===== config.mk =====
export PLATFORM = asap7
export DESIGN_NAME = trade_order_queue
export DESIGN_NICKNAME = d
export VERILOG_FILES = /design/src/rtl/trade_order_queue.sv
export SDC_FILE = /design/constraint.sdc
export NUM_CORES = 1
export LEC_CHECK = 0
export CAP_MARGIN = 10
export CELL_PAD_IN_SITES_DETAIL_PLACEMENT = 1
export CELL_PAD_IN_SITES_GLOBAL_PLACEMENT = 1
export CORE_MARGIN = 1
export CORE_UTILIZATION = 52
export CORNER = TC
export CTS_CLUSTER_SIZE = 25
export DETAILED_ROUTE_END_ITERATION = 8
export DONT_BUFFER_PORTS = 1
export MAX_ROUTING_LAYER = M5
export PLACE_DENSITY = 0.83
export SYNTH_ARGS = -nofsm -noshare
export SYNTH_HDL_FRONTEND = slang
export SYNTH_SLANG_ARGS = --single-unit

===== constraint.sdc =====
# times in ps, capacitances in fF
create_clock -name clk -period 880 [get_ports clk]
set_clock_uncertainty 15 [all_clocks]
set_input_delay 176 -clock clk [delete_from_list [all_inputs] [get_ports clk]]
set_output_delay 176 -clock clk [all_outputs]
set_load 2 [all_outputs]

===== src/rtl/trade_order_queue.sv =====
// trade_order_queue: turns a level-held arbitrage trigger into de-duplicated, rate-limited buy
// orders buffered in a first-word-fall-through FIFO. Define TRADE_ORDER_SEQ_EN for sequence tags.
module trade_order_queue #(
  parameter int unsigned DEPTH    = 8,
  parameter int unsigned COOLDOWN = 4
) (
  input  logic                      clk,
  input  logic                      rst,
  input  logic                      trade_trigger,
  input  logic [63:0]               trade_price,
  output logic                      order_valid,
  input  logic                      order_ready,
  output logic [63:0]               order_price,
`ifdef TRADE_ORDER_SEQ_EN
  output logic [15:0]               order_seq,
`endif
  output logic [$clog2(DEPTH):0]    fifo_count,
  output logic [15:0]               drop_count
);

  localparam int unsigned AW       = $clog2(DEPTH);
  localparam logic [AW:0] FULL_CNT = DEPTH[AW:0];
  localparam logic [7:0]  CD_LOAD  = COOLDOWN[7:0];

  logic          prev_trig;
  logic [63:0]   last_price;
  logic [7:0]    cd_cnt;
  logic [AW-1:0] wr_ptr;
  logic [AW-1:0] rd_ptr;
  logic [63:0]   price_mem [DEPTH];

  logic candidate;
  logic capture;
  logic pop;
  logic push;
  logic drop;

  // A held trigger only re-arms when the qualifying price moves.
  always_comb begin
    candidate = trade_trigger && (!prev_trig || (trade_price != last_price));
    capture   = candidate && (cd_cnt == '0);
    pop       = order_valid && order_ready;
    push      = capture && ((fifo_count != FULL_CNT) || pop);
    drop      = capture && !push;
  end

  always_ff @(posedge clk or posedge rst) begin
    if (rst) begin
      prev_trig  <= 1'b0;
      last_price <= '0;
      cd_cnt     <= '0;
    end else begin
      prev_trig <= trade_trigger;
      if (capture) begin
        last_price <= trade_price;
        cd_cnt     <= CD_LOAD;
      end else if (cd_cnt != '0) begin
        cd_cnt <= cd_cnt - 8'd1;
      end
    end
  end

  always_ff @(posedge clk or posedge rst) begin
    if (rst) begin
      wr_ptr     <= '0;
      rd_ptr     <= '0;
      fifo_count <= '0;
      drop_count <= '0;
    end else begin
      if (push) wr_ptr <= wr_ptr + 1'b1;
      if (pop)  rd_ptr <= rd_ptr + 1'b1;
      case ({push, pop})
        2'b10:   fifo_count <= fifo_count + 1'b1;
        2'b01:   fifo_count <= fifo_count - 1'b1;
        default: fifo_count <= fifo_count;
      endcase
      if (drop && (drop_count != '1)) drop_count <= drop_count + 16'd1;
    end
  end

  always_ff @(posedge clk) begin
    if (push) price_mem[wr_ptr] <= trade_price;
  end

  assign order_valid = (fifo_count != '0);
  // Head is masked while empty so the outputs read zero straight out of reset.
  assign order_price = order_valid ? price_mem[rd_ptr] : '0;

`ifdef TRADE_ORDER_SEQ_EN
  logic [15:0] seq_cnt;
  logic [15:0] seq_next;
  logic [15:0] seq_mem [DEPTH];

  assign seq_next = seq_cnt + 16'd1;

  // Dropped captures still consume a number so the consumer can detect gaps.
  always_ff @(posedge clk or posedge rst) begin
    if (rst) seq_cnt <= '0;
    else if (capture) seq_cnt <= seq_next;
  end

  always_ff @(posedge clk) begin
    if (push) seq_mem[wr_ptr] <= seq_next;
  end

  assign order_seq = order_valid ? seq_mem[rd_ptr] : '0;
`endif

endmodule

==> impl_metrics.json, run 1 <==
{
  "max_freq_mhz": 1230,
  "grt_max_degree": 175,
  "synth_warnings": 1,
  "finalSetupTns_ps": 0,
  "avgSynthCellArea_um2": 0.131,
  "slowest_delay_ps": 109,
  "period_needed_ps": 815,
  "grt_pass1_wl_mm": 14.8,
  "area.growth.synth_to_final_pct": 1.09,
  "startpoint_type": "flip-flop",
  "hpwl_mm": 6.05,
  "grt_pass1_vias": 26800,
  "failed_checks": "slew limit",
  "intPower_w": 0.00286,
  "cp_top_family": "buffers and inverters",
  "max_cap_violations": 0,
  "gp_congestion": 0.630,
  "cts_max_path_buffers": 3,
  "drive_above_1_share_pct": 32.4,
  "required_ps": 689,
  "post-route-period-util_pct": 92.6,
  "worstMarginPinSlew_ps": 342,
  "synthTopCellsByArea": "DFFHQNx1 (34%), NAND2x1 (14%), OA21x2 (11%)",
  "yosysUniqueCellTypes": 44,
  "synthArstFlopShare_pct": 16.2,
  "seq_area_um2": 187,
  "antennaDiodeCount": 0,
  "root_buffer": "BUFx8",
  "die_y_um": 31.0,
  "grt-ovfl-total": 0,
  "cp_common_cell": "BUFx10",
  "ir_worst_vdd_mv": 3.33,
  "fin_hold_ws_ps": 47.9,
  "start_util_pct": 52.2,
  "power.switching_w": 0.00139,
  "seq_area_frac_synth_pct": 42.8,
  "pwr-share-comb_pct": 43.2,
  "die_x_um": 31.0,
  "path_max_fanout": 84,
  "synth_cells": 3322,
  "synth_flop_cell": "DFFHQNx1",
  "cellLeakagePower_nw": 356,
  "outcome": "complete, but fails checks",
  "holdBufCountCts": 0,
  "clk_latency_ps": 94,
  "cts_buffers": 35,
  "dieArea_um2": 959,
  "critical_path_arrival_ps": 624,
  "powerDensity_mw_per_mm2": 9630,
  "netlist_area_um2": 437,
  "path_clk_slew_ps": 16,
  "crit_path_end_kind": "output pin",
  "drtIter0Drc": 587,
  "routedWlPerCell_um": 2.78,
  "routed_wl_mm": 9.68,
  "hold_violations": 0,
  "drtPass1Iterations": 4,
  "routed_via_density": 8.11,
  "grtUsageTotal_pct": 15.6,
  "io_pins": 153,
  "yosys.area.top_type": "DFFHQNx1",
  "grt_setup_unrepaired": "no",
  "rows": 107,
  "slew_headroom_pct": -6.83,
  "worstPathCellList": "BUFx10 -> BUFx24 -> BUFx10 -> OA211x2 -> OR3x1 -> AND3x1",
  "slowest_stage": "DFFASRHQNx1",
  "setup_viol_count_final": 0,
  "seq_power_share_pct": 42.0,
  "ant_nets": 0,
  "clock_sinks": 611,
  "hp-class": "reg2reg",
  "num-nets-final": 3260,
  "drc_errors": 0,
  "cts_resized": 0,
  "fill_cells": 5440,
  "path_class": "reg2out",
  "core_region_area_um2": 836,
  "io_buffer_count": 0,
  "ys_ff_latch": 611,
  "swShare_pct": 32.7,
  "multiInputGateArea_um2": 210,
  "final_util_pct": 52.8,
  "synth_top_area_share_pct": 34.2,
  "cts_setup_buffers": 0,
  "h-tree-depth": 2,
  "maxSlewViolCount": 39,
  "tritoncts": "built",
  "dr_total_vias": 28300,
  "crit_buf_inv": 3,
  "clockPowerShare_pct": 14.8
}
==> path summary, 6_finish.rpt <==
path | from | to | slack [ps] | cells after the start
setup / recovery | rd_ptr[0]$_DFFE_PP0P_ | order_price[5] | 65 | 6
hold / removal | cd_cnt[3]$_DFFE_PP0P_ | cd_cnt[3]$_DFFE_PP0P_ | 48 | 1
setup reg to reg | last_price[56]$_DFFE_PP0P_ | price_mem[0][60]$_DFFE_PP_ | 285 | 10
hold reg to reg | cd_cnt[3]$_DFFE_PP0P_ | cd_cnt[3]$_DFFE_PP0P_ | 48 | 1
max in group asynchronous | rst | last_price[8]$_DFFE_PP0P_ | 616 | 2
min in group asynchronous | rst | drop_count[6]$_DFFE_PP0P_ | 75 | 1
==> cells by family after synthesis <==
family / count (synthesis) / share of synthesized area [%]
buffers and inverters: 593 / 9.19
flip-flops: 611 / 42.8
AO/OA/AOI/OAI: 943 / 22.8
XOR/XNOR: 62 / 2.30
AND/OR/NAND/NOR: 1111 / 22.9
adder cells (fa/ha/maj): 1 / 0.0468
other: 1 / 0.0100
==> power by group through the flow <==
stage                     logic (W)  registers [W]  clock network (W)
after floorplan             0.00168        0.00177                  0
after global placement      0.00179        0.00180                  0
after detailed placement    0.00182        0.00181                  0
after CTS                   0.00183        0.00179           0.000633
after global routing        0.00192        0.00181           0.000656
final                       0.00183        0.00178           0.000629
==> state kept, by name, summed over array words and instances, names as in the netlist <==
register	count
cd_cnt	8
drop_count	16
fifo_count	4
last_price	64
prev_trig	1
price_mem	512
rd_ptr	3
wr_ptr	3
==> through the flow <==
step,cell area (um^2),worst slack [ps],cells,power (W)
floorplan,441,342,3420,0.00345
global placement,426,214,3421,0.00359
detailed placement,426,211,3421,0.00363
CTS,441,152,3484,0.00425
global route,441,87.9,3485,0.00439
finish,441,65.4,3485,0.00425
==> cell type report <==
cell class / count / share of cell area [%]
clock inverters: 4 / 0.122
inverters: 290 / 2.89
multi-input cells: 2117 / 47.5
well taps: 268 / 1.77
tie cells: 99 / 0.981
repair buffers: 37 / 1.13
clock buffers: 59 / 3.28
flip-flops and latches: 611 / 42.3
==> layer usage <==
| metal | part of all wire, % | global-route usage [%] | wire (um) | up-vias |
|---|---|---|---|---|
| M1 | - | - | - | 10600 |
| M4 | 10 | 3.08 | 973 | 198 |
| M6 | 0 | - | 0 | 0 |
| M2 | 38 | 27.6 | 3640 | 16200 |
| M3 | 49 | 25.0 | 4780 | 1353 |
| M7 | 0 | - | 0 | - |
| M5 | 3.0 | 2.36 | 294 | 0 |
==> synthesized netlist by cell type (28+ instances only) <==
cell         instances
AO21x1             124
DFFASRHQNx1         99
AND2x2              71
AND3x1              42
NAND2x1            705
OA211x2            260
OA21x2             465
OR3x1              109
AO21x2              60
INVx1              290
XNOR2x2             28
BUFx2              189
DFFHQNx1           512
BUFx3               57
BUFx6f              39
NOR2x1             104
==> layout by cell type (no fill, tap or decap), types with 9 or more instances in the layout <==
cell	count
AND4x1	23
OR4x1	16
NAND2x1	705
BUFx8	10
OR3x1	109
DFFASRHQNx1	99
BUFx16f	32
XOR2x2	26
AO21x2	60
INVx1	287
OA21x2	465
TIEHIx1	99
OR2x2	12
DFFHQNx1	512
BUFx3	22
XNOR2x2	28
NOR2x1	104
OA211x2	260
AND3x1	42
BUFx10	13
OR5x1	9
AO21x1	124
AND2x2	71
Power figures use the tool's default switching activity.
==> run 2: changes to the inputs <==
Settings changed: CORE_UTILIZATION 52 to 55, PLACE_DENSITY 0.83 to 0.87.
==> impl_metrics.json, run 2 (synthesis gave the netlist of run 1 again) <==
{
  "core_region_area_um2": 790,
  "hpwl_mm": 6.04,
  "maxSlewViolCount": 98,
  "place_inst": 3418,
  "max_freq_mhz": 1100,
  "drtIter0Drc": 694,
  "routed_wl_mm": 9.56,
  "m2_usage_pct": 28.0,
  "path_clk_slew_ps": 19,
  "io_pins": 153,
  "swShare_pct": 33.0,
  "ant_nets": 0,
  "tritoncts": "built",
  "clockPowerShare_pct": 14.1,
  "top_register": "price_mem",
  "grt_max_degree": 183,
  "num-nets-final": 3263,
  "grtUsageTotal_pct": 16.3,
  "die_x_um": 30.2,
  "area.growth.synth_to_final_pct": 0.571,
  "setup_viol_count_final": 11,
  "worstMarginPinSlew_ps": 604,
  "clk_latency_ps": 96,
  "cts_setup_buffers": 0,
  "hold_violations": 0,
  "io_buffer_count": 0,
  "required_ps": 689,
  "post-route-period-util_pct": 103,
  "failed_checks": "slew limit, setup timing",
  "drtPass1Iterations": 4,
  "power.switching_w": 0.00139,
  "hp-class": "reg2reg",
  "dr_total_vias": 28300,
  "max_cap_violations": 0,
  "final_util_pct": 55.6,
  "dieArea_um2": 910,
  "grt_pass1_wl_mm": 14.5,
  "slew_headroom_pct": -88.7,
  "reg_top3": "price_mem: 512 flops, last_price: 64 flops, drop_count: 16 flops",
  "grt-ovfl-total": 0,
  "cts_resized": 0,
  "drive_above_1_share_pct": 32.4,
  "layout_common_cells": "NAND2x1 (705), DFFHQNx1 (512), OA21x2 (465), INVx1 (288), OA211x2 (260)",
  "h-tree-depth": 2,
  "seq_power_share_pct": 42.4,
  "global_route.usage.m3_pct": 27.1,
  "period_needed_ps": 906,
  "grtUsagem4_pct": 2.86,
  "powerDensity_mw_per_mm2": 9590,
  "drc_errors": 0,
  "grt-busiest-layer": "M2",
  "rows": 104,
  "gp_congestion": 0.635,
  "layout_commonest_cell": "NAND2x1",
  "startpoint_type": "flip-flop",
  "clock_sinks": 611,
  "grt_setup_unrepaired": "no",
  "largest_reg_flops": 512,
  "intPower_w": 0.00282,
  "cts_max_path_buffers": 3,
  "cellLeakagePower_nw": 351,
  "start_util_pct": 55.3,
  "path_class": "reg2out",
  "placed_cell_area_um2": 425,
  "crit_path_end_kind": "output pin",
  "stdcell_count": 3480,
  "antennaDiodeCount": 0,
  "path_max_fanout": 182,
  "ir_worst_vdd_mv": 3.80,
  "holdBufCountCts": 0,
  "die_y_um": 30.2,
  "outcome": "complete, but fails checks",
  "design_area_um2": 439,
  "root_buffer": "BUFx8",
  "grt_pass1_vias": 26800,
  "layout_setup_ws_ps": -25.6,
  "pwr-share-comb_pct": 43.5,
  "routed_via_density": 8.13,
  "routedWlPerCell_um": 2.75,
  "critical_path_arrival_ps": 715,
  "cts_buffers": 35
}
run 2: through the flow:
stage	TNS (ps)	power [W]	hold WS, ps	setup slack [ps]
global placement	0	0.00358	45.7	205
CTS	0	0.00421	47.3	154
global route	0	0.00434	46.3	99.7
floorplan	0	0.00345	44.1	342
finish	-171	0.00421	48.7	-25.6
detailed placement	0	0.00362	48.2	200
run 2: worst paths after layout:
| check | startpoint | end | slack (ps) | cells past startpoint |
|---|---|---|---|---|
| setup / recovery | rd_ptr[1]$_DFFE_PP0P_ | order_price[36] | -26 | 5 |
| hold / removal | cd_cnt[3]$_DFFE_PP0P_ | cd_cnt[3]$_DFFE_PP0P_ | 49 | 1 |
| setup reg to reg | last_price[14]$_DFFE_PP0P_ | price_mem[6][8]$_DFFE_PP_ | 285 | 8 |
| hold reg to reg | cd_cnt[3]$_DFFE_PP0P_ | cd_cnt[3]$_DFFE_PP0P_ | 49 | 1 |
| max in group asynchronous | rst | last_price[8]$_DFFE_PP0P_ | 606 | 2 |
| min in group asynchronous | rst | drop_count[11]$_DFFE_PP0P_ | 78 | 1 |
run 2: layout make-up:
| cell class | count | area (um^2) |
|---|---|---|
| Multi-Input combinational cell | 2117 | 210 |
| Tap cell | 261 | 7.61 |
| Tie cell | 99 | 4.33 |
| Fill cell | 5330 | 351 |
| Timing Repair Buffer | 40 | 4.26 |
| Clock inverter | 10 | 0.773 |
| Clock buffer | 52 | 12.9 |
| Sequential cell | 611 | 187 |
| Inverter | 290 | 12.7 |
run 2: power by group through the flow:
stage	clock network [W]	registers, W	logic [W]
after floorplan	0	0.00177	0.00168
final	0.000595	0.00179	0.00183
after CTS	0.000599	0.00179	0.00182
after global placement	0	0.00180	0.00178
after global routing	0.000621	0.00181	0.00191
after detailed placement	0	0.00181	0.00181
run 2: critical path: stages (launching register included):
cell and delay [ps]:
DFFASRHQNx1 66, BUFx3 49, BUFx10 63, OA211x2 161
OR3x1 33, OA211x2 46
run 2: per-layer routing:
metal  routed length, um  vias up
M2                  3450    16100
M3                  4870     1406
M6                     0        0
M7                     0        -
M4                   959      196
M1                     -    10600
M5                   282        0
==> run 3: changes to the inputs <==
Settings changed: CORE_MARGIN 1 to 2, SLEW_MARGIN set to 20.
==> impl_metrics.json, run 3 (synthesis gave the netlist of run 1 again) <==
{
  "cts_max_path_buffers": 3,
  "largest_reg_flops": 512,
  "swShare_pct": 32.7,
  "fin_hold_ws_ps": 48.2,
  "grtUsageTotal_pct": 14.3,
  "cp_top_family": "buffers and inverters",
  "grt_max_degree": 166,
  "ant_nets": 0,
  "drc_errors": 0,
  "rows": 103,
  "clk_latency_ps": 95,
  "dr_total_vias": 28100,
  "worstMarginPinSlew_ps": 248,
  "start_util_pct": 55.9,
  "antennaDiodeCount": 0,
  "r2r_cells": 9,
  "power.switching_w": 0.00140,
  "cts_resized": 0,
  "tritoncts": "built",
  "num-nets-final": 3270,
  "holdPathStages": 1,
  "cp_num_cells": 7,
  "max_cap_violations": 0,
  "drive_above_1_share_pct": 32.6,
  "period_needed_ps": 772,
  "slowest_stage": "BUFx3",
  "setup_viol_count_final": 0,
  "crit_buf_inv": 4,
  "grt_pass1_vias": 26700,
  "drtIter0Drc": 668,
  "startpoint_type": "flip-flop",
  "layout_commonest_cell": "NAND2x1",
  "path_max_fanout": 91,
  "path_clk_slew_ps": 17,
  "crit_path_end_kind": "output pin",
  "hpwl_mm": 6.16,
  "routed_via_density": 8.06,
  "wl_m3_mm": 4.88,
  "die_y_um": 32.2,
  "clockPowerShare_pct": 15.3,
  "critical_path_arrival_ps": 581,
  "h-tree-depth": 2,
  "hp-class": "reg2reg",
  "grt-ovfl-total": 0,
  "place_inst": 3412,
  "post-route-period-util_pct": 87.8,
  "gp_congestion": 0.619,
  "ir_worst_vdd_mv": 3.09,
  "path_class": "reg2out",
  "finalSetupTns_ps": 0,
  "intPower_w": 0.00289,
  "reg_top3": "price_mem: 512 flops, last_price: 64 flops, drop_count: 16 flops",
  "dieArea_mm2": 0.00104,
  "top_register": "price_mem",
  "worstPathCellList": "BUFx3 -> BUFx10 -> BUFx24 -> BUFx24 -> OA211x2 -> OR3x1 -> OA211x2",
  "slew_headroom_pct": 22.5,
  "layout_common_cells": "NAND2x1 (705), DFFHQNx1 (512), OA21x2 (465), INVx1 (287), OA211x2 (260)",
  "io_buffer_count": 0,
  "holdBufCountCts": 0,
  "fill_cells": 5234,
  "outcome": "complete, no violations",
  "io_pins": 153,
  "required_ps": 689,
  "slowest_delay_ps": 69,
  "powerDensity_mw_per_mm2": 9640,
  "routed_wl_mm": 9.77,
  "root_buffer": "BUFx8",
  "routedWlPerCell_um": 2.80,
  "maxSlewViolCount": 0,
  "area.growth.synth_to_final_pct": 1.89,
  "grt_pass1_wl_mm": 14.7,
  "wl_m2_mm": 3.58,
  "clock_sinks": 611,
  "finalPower_w": 0.00429,
  "drtPass1Iterations": 5,
  "final_util_pct": 57.0,
  "pwr-share-comb_pct": 43.1,
  "hold_violations": 0,
  "grt_setup_unrepaired": "no",
  "core_region_area_um2": 781,
  "stdcell_count": 3485,
  "cellLeakagePower_nw": 363,
  "seq_power_share_pct": 41.6,
  "cts_buffers": 35,
  "cts_setup_buffers": 0,
  "die_x_um": 32.2,
  "wl_m4_mm": 1.04,
  "max_freq_mhz": 1290
}
run 3: cell count changes in the layout (fill, tap and decap cells not counted), sizes merged:
cell / delta
BUF: +13
CKINVDC: +2
INV: -7
run 3: layout make-up:
class | count | area, um^2 | share of cell area [%]
tie cells | 99 | 4.33 | 0.974
clock inverters | 5 | 0.977 | 0.220
repair buffers | 47 | 7.84 | 1.76
flip-flops and latches | 611 | 187 | 42.0
inverters | 290 | 12.7 | 2.86
well taps | 258 | 7.52 | 1.69
clock buffers | 58 | 15.0 | 3.37
multi-input cells | 2117 | 210 | 47.1
run 3: path summary, 6_finish.rpt:
kind	from	endpoint	slack, ps
max	rd_ptr[1]$_DFFE_PP0P_	order_price[38]	108
min reg2reg	cd_cnt[3]$_DFFE_PP0P_	cd_cnt[3]$_DFFE_PP0P_	48
max in group asynchronous	rst	last_price[17]$_DFFE_PP0P_	610
min	cd_cnt[3]$_DFFE_PP0P_	cd_cnt[3]$_DFFE_PP0P_	48
min in group asynchronous	rst	drop_count[8]$_DFFE_PP0P_	73
max reg2reg	last_price[14]$_DFFE_PP0P_	price_mem[4][44]$_DFFE_PP_	302
run 3: power by group through the flow:
| stage | clock [W] | combinational [W] | sequential [W] |
|---|---|---|---|
| final | 0.000656 | 0.00185 | 0.00179 |
| after global routing | 0.000682 | 0.00194 | 0.00181 |
| after CTS | 0.000659 | 0.00183 | 0.00179 |
| after detailed placement | 0 | 0.00182 | 0.00181 |
| after global placement | 0 | 0.00179 | 0.00180 |
| after floorplan | 0 | 0.00168 | 0.00177 |
run 3: routing by layer:
layer | part of all wire, % | vias up | global-route usage (%)
M4 | 11 | 165 | 3.18
M1 | - | 10600 | -
M7 | 0 | - | -
M2 | 37 | 16000 | 24.5
M6 | 0 | 0 | -
M5 | 2.8 | 0 | 1.88
M3 | 50 | 1350 | 23.5
run 3: per-stage QoR:
step           worst slack, ps  area, um^2
3_3_place_gp               232         425
2_1_floorplan              342         441
4_1_cts                    128         441
3_5_place_dp               228         425
5_1_grt                   96.4         445
6_report                   108         445
